--- config.mk ---
export PLATFORM = asap7
export DESIGN_NAME = alu_logic_arb
export DESIGN_NICKNAME = d
export VERILOG_FILES = /design/src/rtl/alu_arb_pkg.sv /design/src/rtl/alu_logic_unit.sv /design/src/rtl/alu_logic_arb.sv
export SDC_FILE = /design/constraint.sdc
export NUM_CORES = 1
export LEC_CHECK = 0
export BUFFER_PORTS_ARGS = -buffer_cell BUFx2_ASAP7_75t_R
export CAP_MARGIN = 20
export CELL_PAD_IN_SITES_DETAIL_PLACEMENT = 0
export CELL_PAD_IN_SITES_GLOBAL_PLACEMENT = 2
export CORE_MARGIN = 0.5
export CORE_UTILIZATION = 35
export CORNER = TC
export DETAILED_ROUTE_END_ITERATION = 7
export PLACE_DENSITY = 0.94
export SYNTH_ARGS = -nofsm -noshare
export SYNTH_HDL_FRONTEND = slang
export SYNTH_SLANG_ARGS = --single-unit
--- constraint.sdc ---
# times in ps, capacitances in fF
create_clock -name i_clk -period 340 [get_ports i_clk]
set_input_delay 34 -clock i_clk [delete_from_list [all_inputs] [get_ports i_clk]]
set_output_delay 34 -clock i_clk [all_outputs]
set_load 10 [all_outputs]
--- src/rtl/alu_arb_pkg.sv ---
// Shared types for the two-requester logic-unit arbiter.
// Used by alu_logic_unit and alu_logic_arb.
package alu_arb_pkg;

  typedef enum logic [1:0] {
    OP_AND,
    OP_OR,
    OP_XOR,
    OP_NOR
  } logic_op_e;

  typedef enum logic {
    SLOT_EMPTY,
    SLOT_FULL
  } slot_st_e;

  localparam int NUM_REQ    = 2;
  localparam int DEF_DATA_W = 32;

endpackage

--- src/rtl/alu_logic_unit.sv ---
// Shared combinational bitwise logic unit (AND/OR/XOR/NOR).
// No carry or flags; result is exactly DATA_W bits.
module alu_logic_unit
  import alu_arb_pkg::*;
#(
  parameter int DATA_W = DEF_DATA_W
) (
  input  logic [DATA_W-1:0] i_a,
  input  logic [DATA_W-1:0] i_b,
  input  logic_op_e         i_op,
  output logic [DATA_W-1:0] o_y
);

  always_comb begin
    o_y = '0;
    unique case (i_op)
      OP_AND: o_y = i_a & i_b;
      OP_OR:  o_y = i_a | i_b;
      OP_XOR: o_y = i_a ^ i_b;
      OP_NOR: o_y = ~(i_a | i_b);
      default: o_y = '0;
    endcase
  end

endmodule

--- src/rtl/alu_logic_arb.sv ---
// Round-robin arbiter feeding one shared logic unit into a response slot.
// Define ALU_ARB_STATS_EN to add saturating per-requester grant counters.
module alu_logic_arb
  import alu_arb_pkg::*;
#(
  parameter int DATA_W = DEF_DATA_W,
  parameter int CNT_W  = 16
) (
  input  logic               i_clk,
  input  logic               i_rst_n,
  input  logic [NUM_REQ-1:0] i_req_valid,
  output logic [NUM_REQ-1:0] o_req_ready,
  input  logic [1:0]         i_req_op0,
  input  logic [1:0]         i_req_op1,
  input  logic [DATA_W-1:0]  i_req_a0,
  input  logic [DATA_W-1:0]  i_req_b0,
  input  logic [DATA_W-1:0]  i_req_a1,
  input  logic [DATA_W-1:0]  i_req_b1,
  output logic               o_rsp_valid,
  input  logic               i_rsp_ready,
  output logic [DATA_W-1:0]  o_rsp_data,
  output logic               o_rsp_id
`ifdef ALU_ARB_STATS_EN
  ,
  output logic [CNT_W-1:0]   o_grant_cnt0,
  output logic [CNT_W-1:0]   o_grant_cnt1
`endif
);

  slot_st_e             r_state;
  slot_st_e             w_state_nxt;
  logic                 r_prio;
  logic [DATA_W-1:0]    r_data;
  logic                 r_id;

  logic                 w_slot_free;
  logic [NUM_REQ-1:0]   w_grant;
  logic                 w_xfer;
  logic                 w_sel;
  logic [DATA_W-1:0]    w_a;
  logic [DATA_W-1:0]    w_b;
  logic_op_e            w_op;
  logic [DATA_W-1:0]    w_y;

  assign w_slot_free = (r_state == SLOT_EMPTY) | i_rsp_ready;

  // Ready is held low during reset even though the slot reads empty.
  always_comb begin
    w_grant = '0;
    if (i_rst_n && w_slot_free) begin
      unique case (i_req_valid)
        2'b01:   w_grant = 2'b01;
        2'b10:   w_grant = 2'b10;
        2'b11:   w_grant = r_prio ? 2'b10 : 2'b01;
        default: w_grant = '0;
      endcase
    end
  end

  assign w_xfer = |w_grant;
  assign w_sel  = w_grant[1];
  assign w_a    = w_sel ? i_req_a1 : i_req_a0;
  assign w_b    = w_sel ? i_req_b1 : i_req_b0;
  assign w_op   = logic_op_e'(w_sel ? i_req_op1 : i_req_op0);

  alu_logic_unit #(
    .DATA_W (DATA_W)
  ) u_lu (
    .i_a  (w_a),
    .i_b  (w_b),
    .i_op (w_op),
    .o_y  (w_y)
  );

  always_comb begin
    w_state_nxt = r_state;
    unique case (r_state)
      SLOT_EMPTY: if (w_xfer) w_state_nxt = SLOT_FULL;
      SLOT_FULL:  if (i_rsp_ready && !w_xfer) w_state_nxt = SLOT_EMPTY;
      default:    w_state_nxt = SLOT_EMPTY;
    endcase
  end

  always_ff @(posedge i_clk or negedge i_rst_n) begin
    if (!i_rst_n) begin
      r_state <= SLOT_EMPTY;
      r_prio  <= 1'b0;
      r_data  <= '0;
      r_id    <= 1'b0;
    end else begin
      r_state <= w_state_nxt;
      if (w_xfer) begin
        r_data <= w_y;
        r_id   <= w_sel;
        r_prio <= ~w_sel;
      end
    end
  end

  assign o_req_ready = w_grant;
  assign o_rsp_valid = (r_state == SLOT_FULL);
  assign o_rsp_data  = r_data;
  assign o_rsp_id    = r_id;

`ifdef ALU_ARB_STATS_EN
  logic [CNT_W-1:0] r_cnt0;
  logic [CNT_W-1:0] r_cnt1;

  always_ff @(posedge i_clk or negedge i_rst_n) begin
    if (!i_rst_n) begin
      r_cnt0 <= '0;
      r_cnt1 <= '0;
    end else begin
      if (w_grant[0] && (r_cnt0 != '1)) r_cnt0 <= r_cnt0 + CNT_W'(1);
      if (w_grant[1] && (r_cnt1 != '1)) r_cnt1 <= r_cnt1 + CNT_W'(1);
    end
  end

  assign o_grant_cnt0 = r_cnt0;
  assign o_grant_cnt1 = r_cnt1;
`endif

endmodule

==> reports/summary.txt, run 1 <==
Outcome - finished, violations left
Violations in the final reports - negative setup slack
Relative contribution of the clock network to total power - 12.5%
Reg2reg path depth - 6
Antenna violation net count after detailed routing - 0
Endpoints failing setup - 1
Sequential cell area fraction in the yosys report - 15.2%
GRT Resource Usage Total - 9.69%
Highest fanout seen on the critical path - 99
Total of buffers placed on input and output ports - 172
Number of placed I/O pins - 173
Total gr overflow - 0
Slew HR - 46.5%
Core footprint - 247 µm²
Register clock-pin slew on the reported worst setup and hold paths - 24 ps
Switching power summed over all nets - 0.000365 W
Fraction of the core area covered by cells at the end of the flow - 41.7%
Maximum buffer depth of the clock tree - 2
Share of post-route cells with drive strength above 1 - 54.4%
Synthesis-to-layout area growth - 17.7%
Initial Utilization - 35.4%
Req. time, crit path - 393 ps
Post-DP HPWL - 1570 µm
Detailed Route Iter0 Violations - 228
Cell area after synthesis - 87.5 µm²
Final critical-path share of the clock period - 100%
Max Fclk - 2940 MHz
Clock latency reported for the late side of the worst-skew pair - 58 ps
Total number of H-tree levels - 2
Worst-case register-to-register setup slack - -0.6 ps
Slew Limit Fails - 0
Synth cell types - 31
Total placed cells including tap cells - 987
Type of the worst setup path - reg2reg
Reported max-cap violation count - 0
Post-route setup slack - -0.604 ps
Total vias in the final route - 7580
CP startpoint kind - flip-flop
Finished Layout Cells - 999
Int Pwr - 0.000407 W
Worst setup path endpoint - o_rsp_data[18]
Wire length after detailed routing - 2280 µm
Synth Register Bits - 35
Sw frac - 47.3%
Wire length per cell after detailed routing - 2.28 µm
Data arrival at the endpoint of the critical path - 394 ps
CTS tree - built
Site row count - 58
Final Hold Vio Count - 0
Post-synthesis average cell area - 0.123 µm²
Proportion of power drawn by flip-flops and latches - 23.4%
Die boundary height - 16.8 µm
Setup repair after global routing missed its margin - true
Wire length of the first global-routing pass - 3530 µm
Vias in the first global route - 7026
Final weighted congestion of routability-driven global placement - 0.539
Min-delay worst type - in2async
Power density of the placed cells - 7490 mW/mm²
Vias per cell - 7.59
Worst-Margin Slew - 171 ps
Launch point of the worst path - r_prio
Clk root buf - BUFx4_ASAP7_75t_R
Final net count - 1019
Number of clock sinks - 35
Endpoint of the worst-slack reg-to-reg timing path - o_rsp_data[18]
Most common library cell in the layout ignoring fill and taps - BUFx2_ASAP7_75t_R
Period minus WS final - 341 ps
Reg2Reg Launch Point - r_prio
Synthesized instance count - 713
Area of the die - 283 µm²
Leakage power summed over all cells - 79.9 nW
DRC violation count after routing - 0
Antenna fix cells - 0
Total number of yosys warnings - 1
Share of power burned in combinational logic - 64.1%
Post-Route Skew - 2.94 ps
Commonest cells after routing, fill and taps aside - 173 x BUFx2_ASAP7_75t_R, 91 x AO21x1_ASAP7_75t_R, 62 x AND2x2_ASAP7_75t_R, 58 x XNOR2x2_ASAP7_75t_R, 40 x OAI21x1_ASAP7_75t_R
Clock buffer count from CTS - 5
Crit end category - flip-flop
Pin count of the biggest net entering global routing - 100
Die outline width - 16.8 µm
Max rail drop VDD - 2720 µV
Number of iterations in the first detailed-routing pass - 3
## cell families (layout without fill, tap and decap cells)
| logic type | after synthesis | count (layout) | share of synthesized area (%) |
|---|---|---|---|
| buffers and inverters | 118 | 254 | 10.0 |
| AOI/OAI and AO/OA | 269 | 269 | 38.1 |
| and+or+nand+nor | 230 | 230 | 25.7 |
| other | 1 | 35 | 0.0500 |
| DFF | 35 | 35 | 15.2 |
| xor gates and xnor gates | 60 | 60 | 11.0 |
## power by group through the flow
stage	sequential [W]	clock [W]	combinational, W
5_1_grt	0.000183	0.000101	0.000514
2_1_floorplan	0.000180	0	0.000400
3_5_place_dp	0.000184	0	0.000494
4_1_cts	0.000181	0.0000973	0.000495
6_report	0.000181	0.0000966	0.000494
3_3_place_gp	0.000184	0	0.000492
## layer usage
metal | wire length, µm | vias to the layer above | share of wire [%] | track usage (%)
M7 | 0 | - | 0 | 0
M6 | 0 | 0 | 0 | 0
M5 | 60 | 0 | 2.6 | 1.89
M4 | 208 | 98 | 9.1 | 2.69
M3 | 1110 | 465 | 49 | 19.5
M2 | 906 | 4069 | 40 | 22.9
M1 | - | 2948 | - | -
## synth_stat cells, drive strengths merged
master	count	share of area, %
AND2	63	6.4
AND4	33	3.8
AND5	32	4.3
AO21	95	9.5
AO211	29	7.7
AOI21	4	0.53
AOI211	29	5.8
AOI22	1	0.17
BUF	81	8.1
DFFASRHQN	35	15
INV	37	1.9
NAND2	30	3.0
OA21	36	4.2
OA211	31	4.1
OA22	1	0.17
OA31	1	0.25
OA33	2	0.33
OAI21	40	5.3
OR2	34	3.4
OR3	8	0.80
OR4	1	0.12
OR5	29	3.9
TIEHI	1	0.050
XNOR2	58	11
XOR2	2	0.37
## timing repair
item,in CTS,in global routing
hold endpoints to repair,11,1
setup buffers,1,0
resized for setup,5,6
setup endpoints to repair,2,19
hold buffers,2,1
pin swaps,1,4
gates cloned,1,0
## worst min path at each step
stage / slack (ps) / end
final: 11 / o_rsp_data[15]
after global routing: 10 / o_rsp_valid
after CTS: 2 / o_rsp_valid
after detailed placement: 52 / o_rsp_valid
after global placement: 52 / o_rsp_valid
after floorplan: 13 / o_rsp_data[0]
## state kept, by name, summed over array words and instances, names as in the netlist
signal / cells
o_rsp_valid: 1
o_rsp_id: 1
o_rsp_data: 32
r_prio: 1
## layout make-up
cell class                      count  area, µm²
Clock buffer                        8      0.933
Sequential cell                    35       13.3
Multi-Input combinational cell    559       65.5
Timing Repair inverter              1     0.0583
Tap cell                          116       3.38
Tie cell                           35       1.53
Inverter                           37       1.69
Fill cell                        1305        144
Timing Repair Buffer              208       16.6
## worst max-delay path, cell delays in order (launching register included)
cell and delay (ps):
DFFASRHQNx1_ASAP7_75t_R 68, AND2x4_ASAP7_75t_R 28, OR3x2_ASAP7_75t_R 48, BUFx10_ASAP7_75t_R 46, AO21x2_ASAP7_75t_R 54, AO211x2_ASAP7_75t_R 25, OA211x2_ASAP7_75t_R 36
## through the flow
step                setup TNS, ps  setup slack (ps)  instance area (µm²)  total power (W)  hold slack (ps)
global route                -25.4             -5.66                  103         0.000798             9.75
global placement                0              20.4                  102         0.000676             52.4
floorplan                       0              51.9                 89.0         0.000580             12.8
detailed placement              0              15.3                  102         0.000677             52.4
finish                     -0.604            -0.604                  103         0.000772             11.3
CTS                             0              1.65                  103         0.000774             1.79
No activity file was read; power rests on OpenSTA's default activity.
==> inputs of run 2 (changes only) <==
- CORE_UTILIZATION: 35 -> 37
- PLACE_DENSITY: 0.94 -> 0.95
- clock period: 340 -> 410 ps (I/O delays scaled with it)
==> run 2 against run 1 <==
Effect of this change: the run now ends clean; flip-flop and latch count stayed put; final cell count shrank 1.9%; total power is 18% lower; clock power down 19%; critical path type unchanged; fmax is 16% lower; non-clock buffer count is 14 lower; utilization rose by 1.9 points; clock-buffer cell count is the same; largest power group unchanged; first-iteration DRC count is 32% lower; largest cell class unchanged; clock skew shrank 0.20 ps; highest routed layer unchanged.
==> reports/summary.txt, run 2 (same netlist as run 1, synthesis figures left out) <==
Leakage power summed over all cells - 77.2 nW
Reported max-cap violation count - 0
Final net count - 1004
Worst-case register-to-register setup slack - 4 ps
Synthesis-to-layout area growth - 15.5%
GRT Resource Usage Total - 10.1%
Power density of the placed cells - 6240 mW/mm²
Proportion of power drawn by flip-flops and latches - 23.9%
Max Fclk - 2460 MHz
Total gr overflow - 0
Aggregate negative setup slack - 0 ps
Area of combinational cells with multiple inputs - 65.4 µm²
Reg2reg path depth - 6
Total of buffers placed on input and output ports - 172
Sw frac - 47.5%
Final Hold Vio Count - 0
DRC violation count after routing - 0
Overall Power - 0.000631 W
Wire length of the first global-routing pass - 3450 µm
Req. time, crit path - 463 ps
Share of power burned in combinational logic - 63.7%
Post-Route Skew - 2.75 ps
Slew HR - 32.6%
Detailed Route Iter0 Violations - 154
Total vias in the final route - 7448
Relative contribution of the clock network to total power - 12.4%
Type of the worst setup path - reg2reg
Sum of M3 wire segment lengths after detailed routing - 1120 µm
Sequential cell area in the final layout - 13.3 µm²
Final weighted congestion of routability-driven global placement - 0.529
Vias per cell - 7.60
Max rail drop VDD - 1750 µV
Most common library cell in the layout ignoring fill and taps - BUFx2_ASAP7_75t_R
Register clock-pin slew on the reported worst setup and hold paths - 22 ps
Min-delay worst type - in2async
CP startpoint kind - flip-flop
CTS tree - built
Clock buffer count from CTS - 5
Vias in the first global route - 6930
Antenna violation net count after detailed routing - 0
Core footprint - 232 µm²
Wire length after detailed routing - 2250 µm
Wire length per cell after detailed routing - 2.30 µm
Worst-Margin Slew - 216 ps
Launch point of the worst path - r_prio
Maximum buffer depth of the clock tree - 2
Pin count of the biggest net entering global routing - 100
Antenna fix cells - 0
Worst setup path endpoint - o_rsp_data[18]
Area of the die - 268 µm²
Endpoint of the worst-slack reg-to-reg timing path - o_rsp_data[18]
Post-DP HPWL - 1520 µm
Site row count - 56
Int Pwr - 0.000331 W
FILL cells - 1288
Die outline width - 16.4 µm
Highest fanout seen on the critical path - 99
Outcome - finished, final reports clean
M4 wire len - 197 µm
Max reg flops - 32
Die boundary height - 16.4 µm
Length of routed wiring on M2 - 873 µm
Commonest cells after routing, fill and taps aside - 173 x BUFx2_ASAP7_75t_R, 95 x AO21x1_ASAP7_75t_R, 62 x AND2x2_ASAP7_75t_R, 58 x XNOR2x2_ASAP7_75t_R, 40 x OAI21x1_ASAP7_75t_R
Number of clock sinks - 35
Final critical-path share of the clock period - 99.0%
Cells resized by post-CTS repair - 0
Reg2Reg Launch Point - r_prio
Total number of H-tree levels - 2
Switching power summed over all nets - 0.000299 W
Initial Utilization - 37.7%
Share of post-route cells with drive strength above 1 - 53.0%
Number of iterations in the first detailed-routing pass - 4
Clk root buf - BUFx4_ASAP7_75t_R
Crit end category - flip-flop
Period minus WS final - 406 ps
Slew Limit Fails - 0
Clock latency reported for the late side of the worst-skew pair - 57 ps
Data arrival at the endpoint of the critical path - 459 ps
Number of placed I/O pins - 173
Endpoints failing setup - 0
Setup repair after global routing missed its margin - false
-- run 2: cell count changes in the layout (fill, tap and decap cells not counted), moves of 4 or more --
cell                before  now
AO21x2_ASAP7_75t_R       4    0
BUFx6f_ASAP7_75t_R      11    5
AO21x1_ASAP7_75t_R      91   95
BUFx3_ASAP7_75t_R       22   15
-- run 2: repair_timing --
| action | in CTS | in global routing |
|---|---|---|
| endpoints found under the hold margin | 1 | 0 |
| hold buffers | 1 | 0 |
| setup buffers | 0 | 0 |
-- run 2: worst max-delay path: stages (launching register included) --
cell and delay [ps]:
DFFASRHQNx1_ASAP7_75t_R 75, AND2x4_ASAP7_75t_R 50, OR3x1_ASAP7_75t_R 51, BUFx6f_ASAP7_75t_R 49, AO21x1_ASAP7_75t_R 56, AO211x2_ASAP7_75t_R 26, OA211x2_ASAP7_75t_R 36
-- run 2: per-layer routing --
metal	track usage, %	part of all wire [%]	up-vias
M1	-	-	2918
M2	23.5	39	3981
M3	21.1	50	448
M4	2.35	8.7	101
M5	1.67	2.7	0
M6	0	0	0
M7	0	0	-
-- run 2: stage by stage --
step	setup WS (ps)	instances	hold WS, ps	utilization (%)	cell area, µm²
after floorplan	122	747	19.8	-	89.0
after global placement	49.8	971	57.1	43.2	100
after detailed placement	43.8	971	57.2	43.2	100
after CTS	34.5	980	2.34	43.6	101
after global routing	3.38	980	2.51	43.6	101
final	4.09	980	5.68	43.6	101
-- run 2: layout make-up --
cell class                 count  share of cell area, %
multi-input combinational    559                   64.7
timing repair buffer         194                   14.8
sequential                    35                   13.1
tap                          112                   3.23
inverter                      37                   1.66
tie                           35                   1.51
clock buffer                   8                  0.923
-- run 2: worst min-delay path by stage --
stage          slack [ps]  startpoint  cells after the start             to
2_1_floorplan          20     i_rst_n                      0  o_rsp_data[0]
3_3_place_gp           57    o_rsp_id                      1       o_rsp_id
3_5_place_dp           57    o_rsp_id                      1       o_rsp_id
4_1_cts                 2     i_rst_n                      2  o_rsp_data[3]
5_1_grt                 3     i_rst_n                      2    o_rsp_valid
6_report                6     i_rst_n                      2    o_rsp_valid
-- run 2: power by group through the flow --
stage                     Sequential, W  Combinational, W   Clock, W
final                          0.000151          0.000402  0.0000785
after global placement         0.000154          0.000400          0
after global routing           0.000153          0.000417  0.0000833
after floorplan                0.000149          0.000332          0
after CTS                      0.000151          0.000403  0.0000805
after detailed placement       0.000153          0.000402          0
==> inputs of run 3 (changes only) <==
- BUFFER_PORTS_ARGS: -buffer_cell BUFx2_ASAP7_75t_R -> default
- CORE_UTILIZATION: 37 -> 44
- DONT_BUFFER_PORTS: default -> 1
==> run 3 against run 2 <==
Effect of this change: critical path depth did not move; largest power group unchanged; via count fell by 6.0%; worst setup slack improved by 11 ps; combinational power fell by 18%; fmax rose by 2.9%.
==> reports/summary.txt, run 3 (same netlist as run 1, synthesis figures left out) <==
Wire length of the first global-routing pass - 3360 µm
DRC violation count after routing - 0
Final critical-path share of the clock period - 96.2%
Cells along the critical path - AND2x4 -> OR3x1 -> BUFx6f -> AO21x1 -> AO211x2 -> OA211x2
Highest fanout seen on the critical path - 99
Total gr overflow - 0
Max rail drop VDD - 1660 µV
Site row count - 52
Die boundary height - 15.1 µm
Cells resized by post-CTS repair - 0
Post-route setup slack - 15.5 ps
Slowest CP cell - DFFASRHQNx1_ASAP7_75t_R
Kind of cell adding the most delay to the critical path - compound AO/OA/AOI/OAI gates
Data arrival at the endpoint of the critical path - 448 ps
Total of buffers placed on input and output ports - 0
Overall Power - 0.000556 W
Launch point of the worst path - r_prio
Slew Limit Fails - 0
Commonest cells after routing, fill and taps aside - 95 x AO21x1_ASAP7_75t_R, 62 x AND2x2_ASAP7_75t_R, 58 x XNOR2x2_ASAP7_75t_R, 40 x OAI21x1_ASAP7_75t_R
Number of clock sinks - 35
Die outline width - 15.1 µm
Post-DP HPWL - 1420 µm
Share of post-route cells with drive strength above 1 - 41.0%
Wire length after detailed routing - 2190 µm
Crit end category - flip-flop
Sum of M3 wire segment lengths after detailed routing - 1060 µm
Type of the worst setup path - reg2reg
Req. time, crit path - 463 ps
Post-route cell area - 87.6 µm²
Outcome - finished, final reports clean
Post-Route Skew - 4.57 ps
Worst-Margin Slew - 181 ps
Reg2Reg Launch Point - r_prio
Initial Utilization - 44.4%
Slowest cell delay on critical path - 75 ps
Wire length per cell after detailed routing - 2.75 µm
Register clock-pin slew on the reported worst setup and hold paths - 24 ps
Maximum buffer depth of the clock tree - 2
Setup repair after global routing missed its margin - false
Slew HR - 43.5%
CTS tree - built
Pin count of the biggest net entering global routing - 100
Total vias in the final route - 7004
Clock buffer count from CTS - 5
Number of iterations in the first detailed-routing pass - 4
Vias per cell - 8.80
Final Hold Vio Count - 0
Clock latency reported for the late side of the worst-skew pair - 58 ps
Endpoint of the worst-slack reg-to-reg timing path - o_rsp_data[17]
Number of placed I/O pins - 173
Worst setup path endpoint - o_rsp_data[17]
Most common library cell in the layout ignoring fill and taps - AO21x1_ASAP7_75t_R
Antenna violation net count after detailed routing - 0
Core footprint - 197 µm²
Reg2reg path depth - 6
Leakage power summed over all cells - 64.4 nW
Critical path buffers and inverters - 1
Vias in the first global route - 6657
CP startpoint kind - flip-flop
DP Worst Slack - 44.0 ps
Min-delay worst type - in2reg
Fraction of the core area covered by cells at the end of the flow - 44.5%
M4 wire len - 238 µm
Area after detailed placement - 86.6 µm²
GRT Resource Usage Total - 11.5%
Aggregate negative setup slack - 0 ps
Synthesis-to-layout area growth - 0.133%
Final weighted congestion of routability-driven global placement - 0.547
Max reg flops - 32
Post-CTS Repair Setup Buffers - 0
Worst-case register-to-register setup slack - 15 ps
Max Fclk - 2530 MHz
Area of the die - 228 µm²
Reported max-cap violation count - 0
Detailed Route Iter0 Violations - 127
Period minus WS final - 395 ps
Power density of the placed cells - 6340 mW/mm²
Antenna fix cells - 0
Final net count - 828
Cell count along the critical path - 6
Clk root buf - BUFx4_ASAP7_75t_R
Endpoints failing setup - 0
Length of routed wiring on M2 - 749 µm
Total number of H-tree levels - 2
[run 3: cell count changes in the layout (fill, tap and decap cells not counted), sizes merged]
cell	change
BUF	-176
[run 3: cell type report]
| type | instances | area (µm²) |
|---|---|---|
| repair buffers | 18 | 1.82 |
| well taps | 104 | 3.03 |
| flip-flops and latches | 35 | 13.3 |
| inverters | 37 | 1.68 |
| fillers | 979 | 109 |
| tie cells | 35 | 1.53 |
| clock buffers | 8 | 0.860 |
| multi-input cells | 559 | 65.4 |
[run 3: metal layers]
layer	vias up	part of all wire, %	track usage [%]
M5	0	6.6	4.27
M7	-	0	0
M4	127	11	3.75
M2	3809	34	24.1
M6	0	0	0
M3	502	48	23.8
M1	2566	-	-
[run 3: power breakdown]
group / internal [W] / switching [W] / total (W)
registers: 0.000130 / 0.0000208 / 0.000150
clock network: 0.0000370 / 0.0000380 / 0.0000750
logic: 0.000121 / 0.000210 / 0.000331
[run 3: how the worst min path moves through the flow]
stage / startpoint / to / slack, ps / cells after the start
after global placement: i_rst_n / o_rsp_data[1] / 21 / 0
after detailed placement: i_rst_n / o_rsp_data[1] / 20 / 0
after floorplan: i_rst_n / o_rsp_data[0] / 20 / 0
after global routing: i_rsp_ready / o_rsp_valid / 6 / 3
final: i_rsp_ready / o_rsp_valid / 10 / 3
after CTS: i_rsp_ready / o_rsp_valid / 6 / 3
[run 3: repair_timing]
action	in CTS	in global routing
endpoints found under the hold margin	36	0
hold buffers	3	0
setup endpoints to repair	0	0
[run 3: worst register-to-register path, stage delays in order (launching register included)]
cell	delay, ps
DFFASRHQNx1_ASAP7_75t_R	75
AND2x4_ASAP7_75t_R	51
OR3x1_ASAP7_75t_R	52
BUFx6f_ASAP7_75t_R	57
AO21x1_ASAP7_75t_R	92
AO211x2_ASAP7_75t_R	27
OA211x2_ASAP7_75t_R	36
[run 3: metrics by stage]
step	std cells	hold WS (ps)
global placement	785	20.6
CTS	796	6.22
detailed placement	785	20.5
finish	796	10.1
floorplan	747	19.8
global route	796	6.25
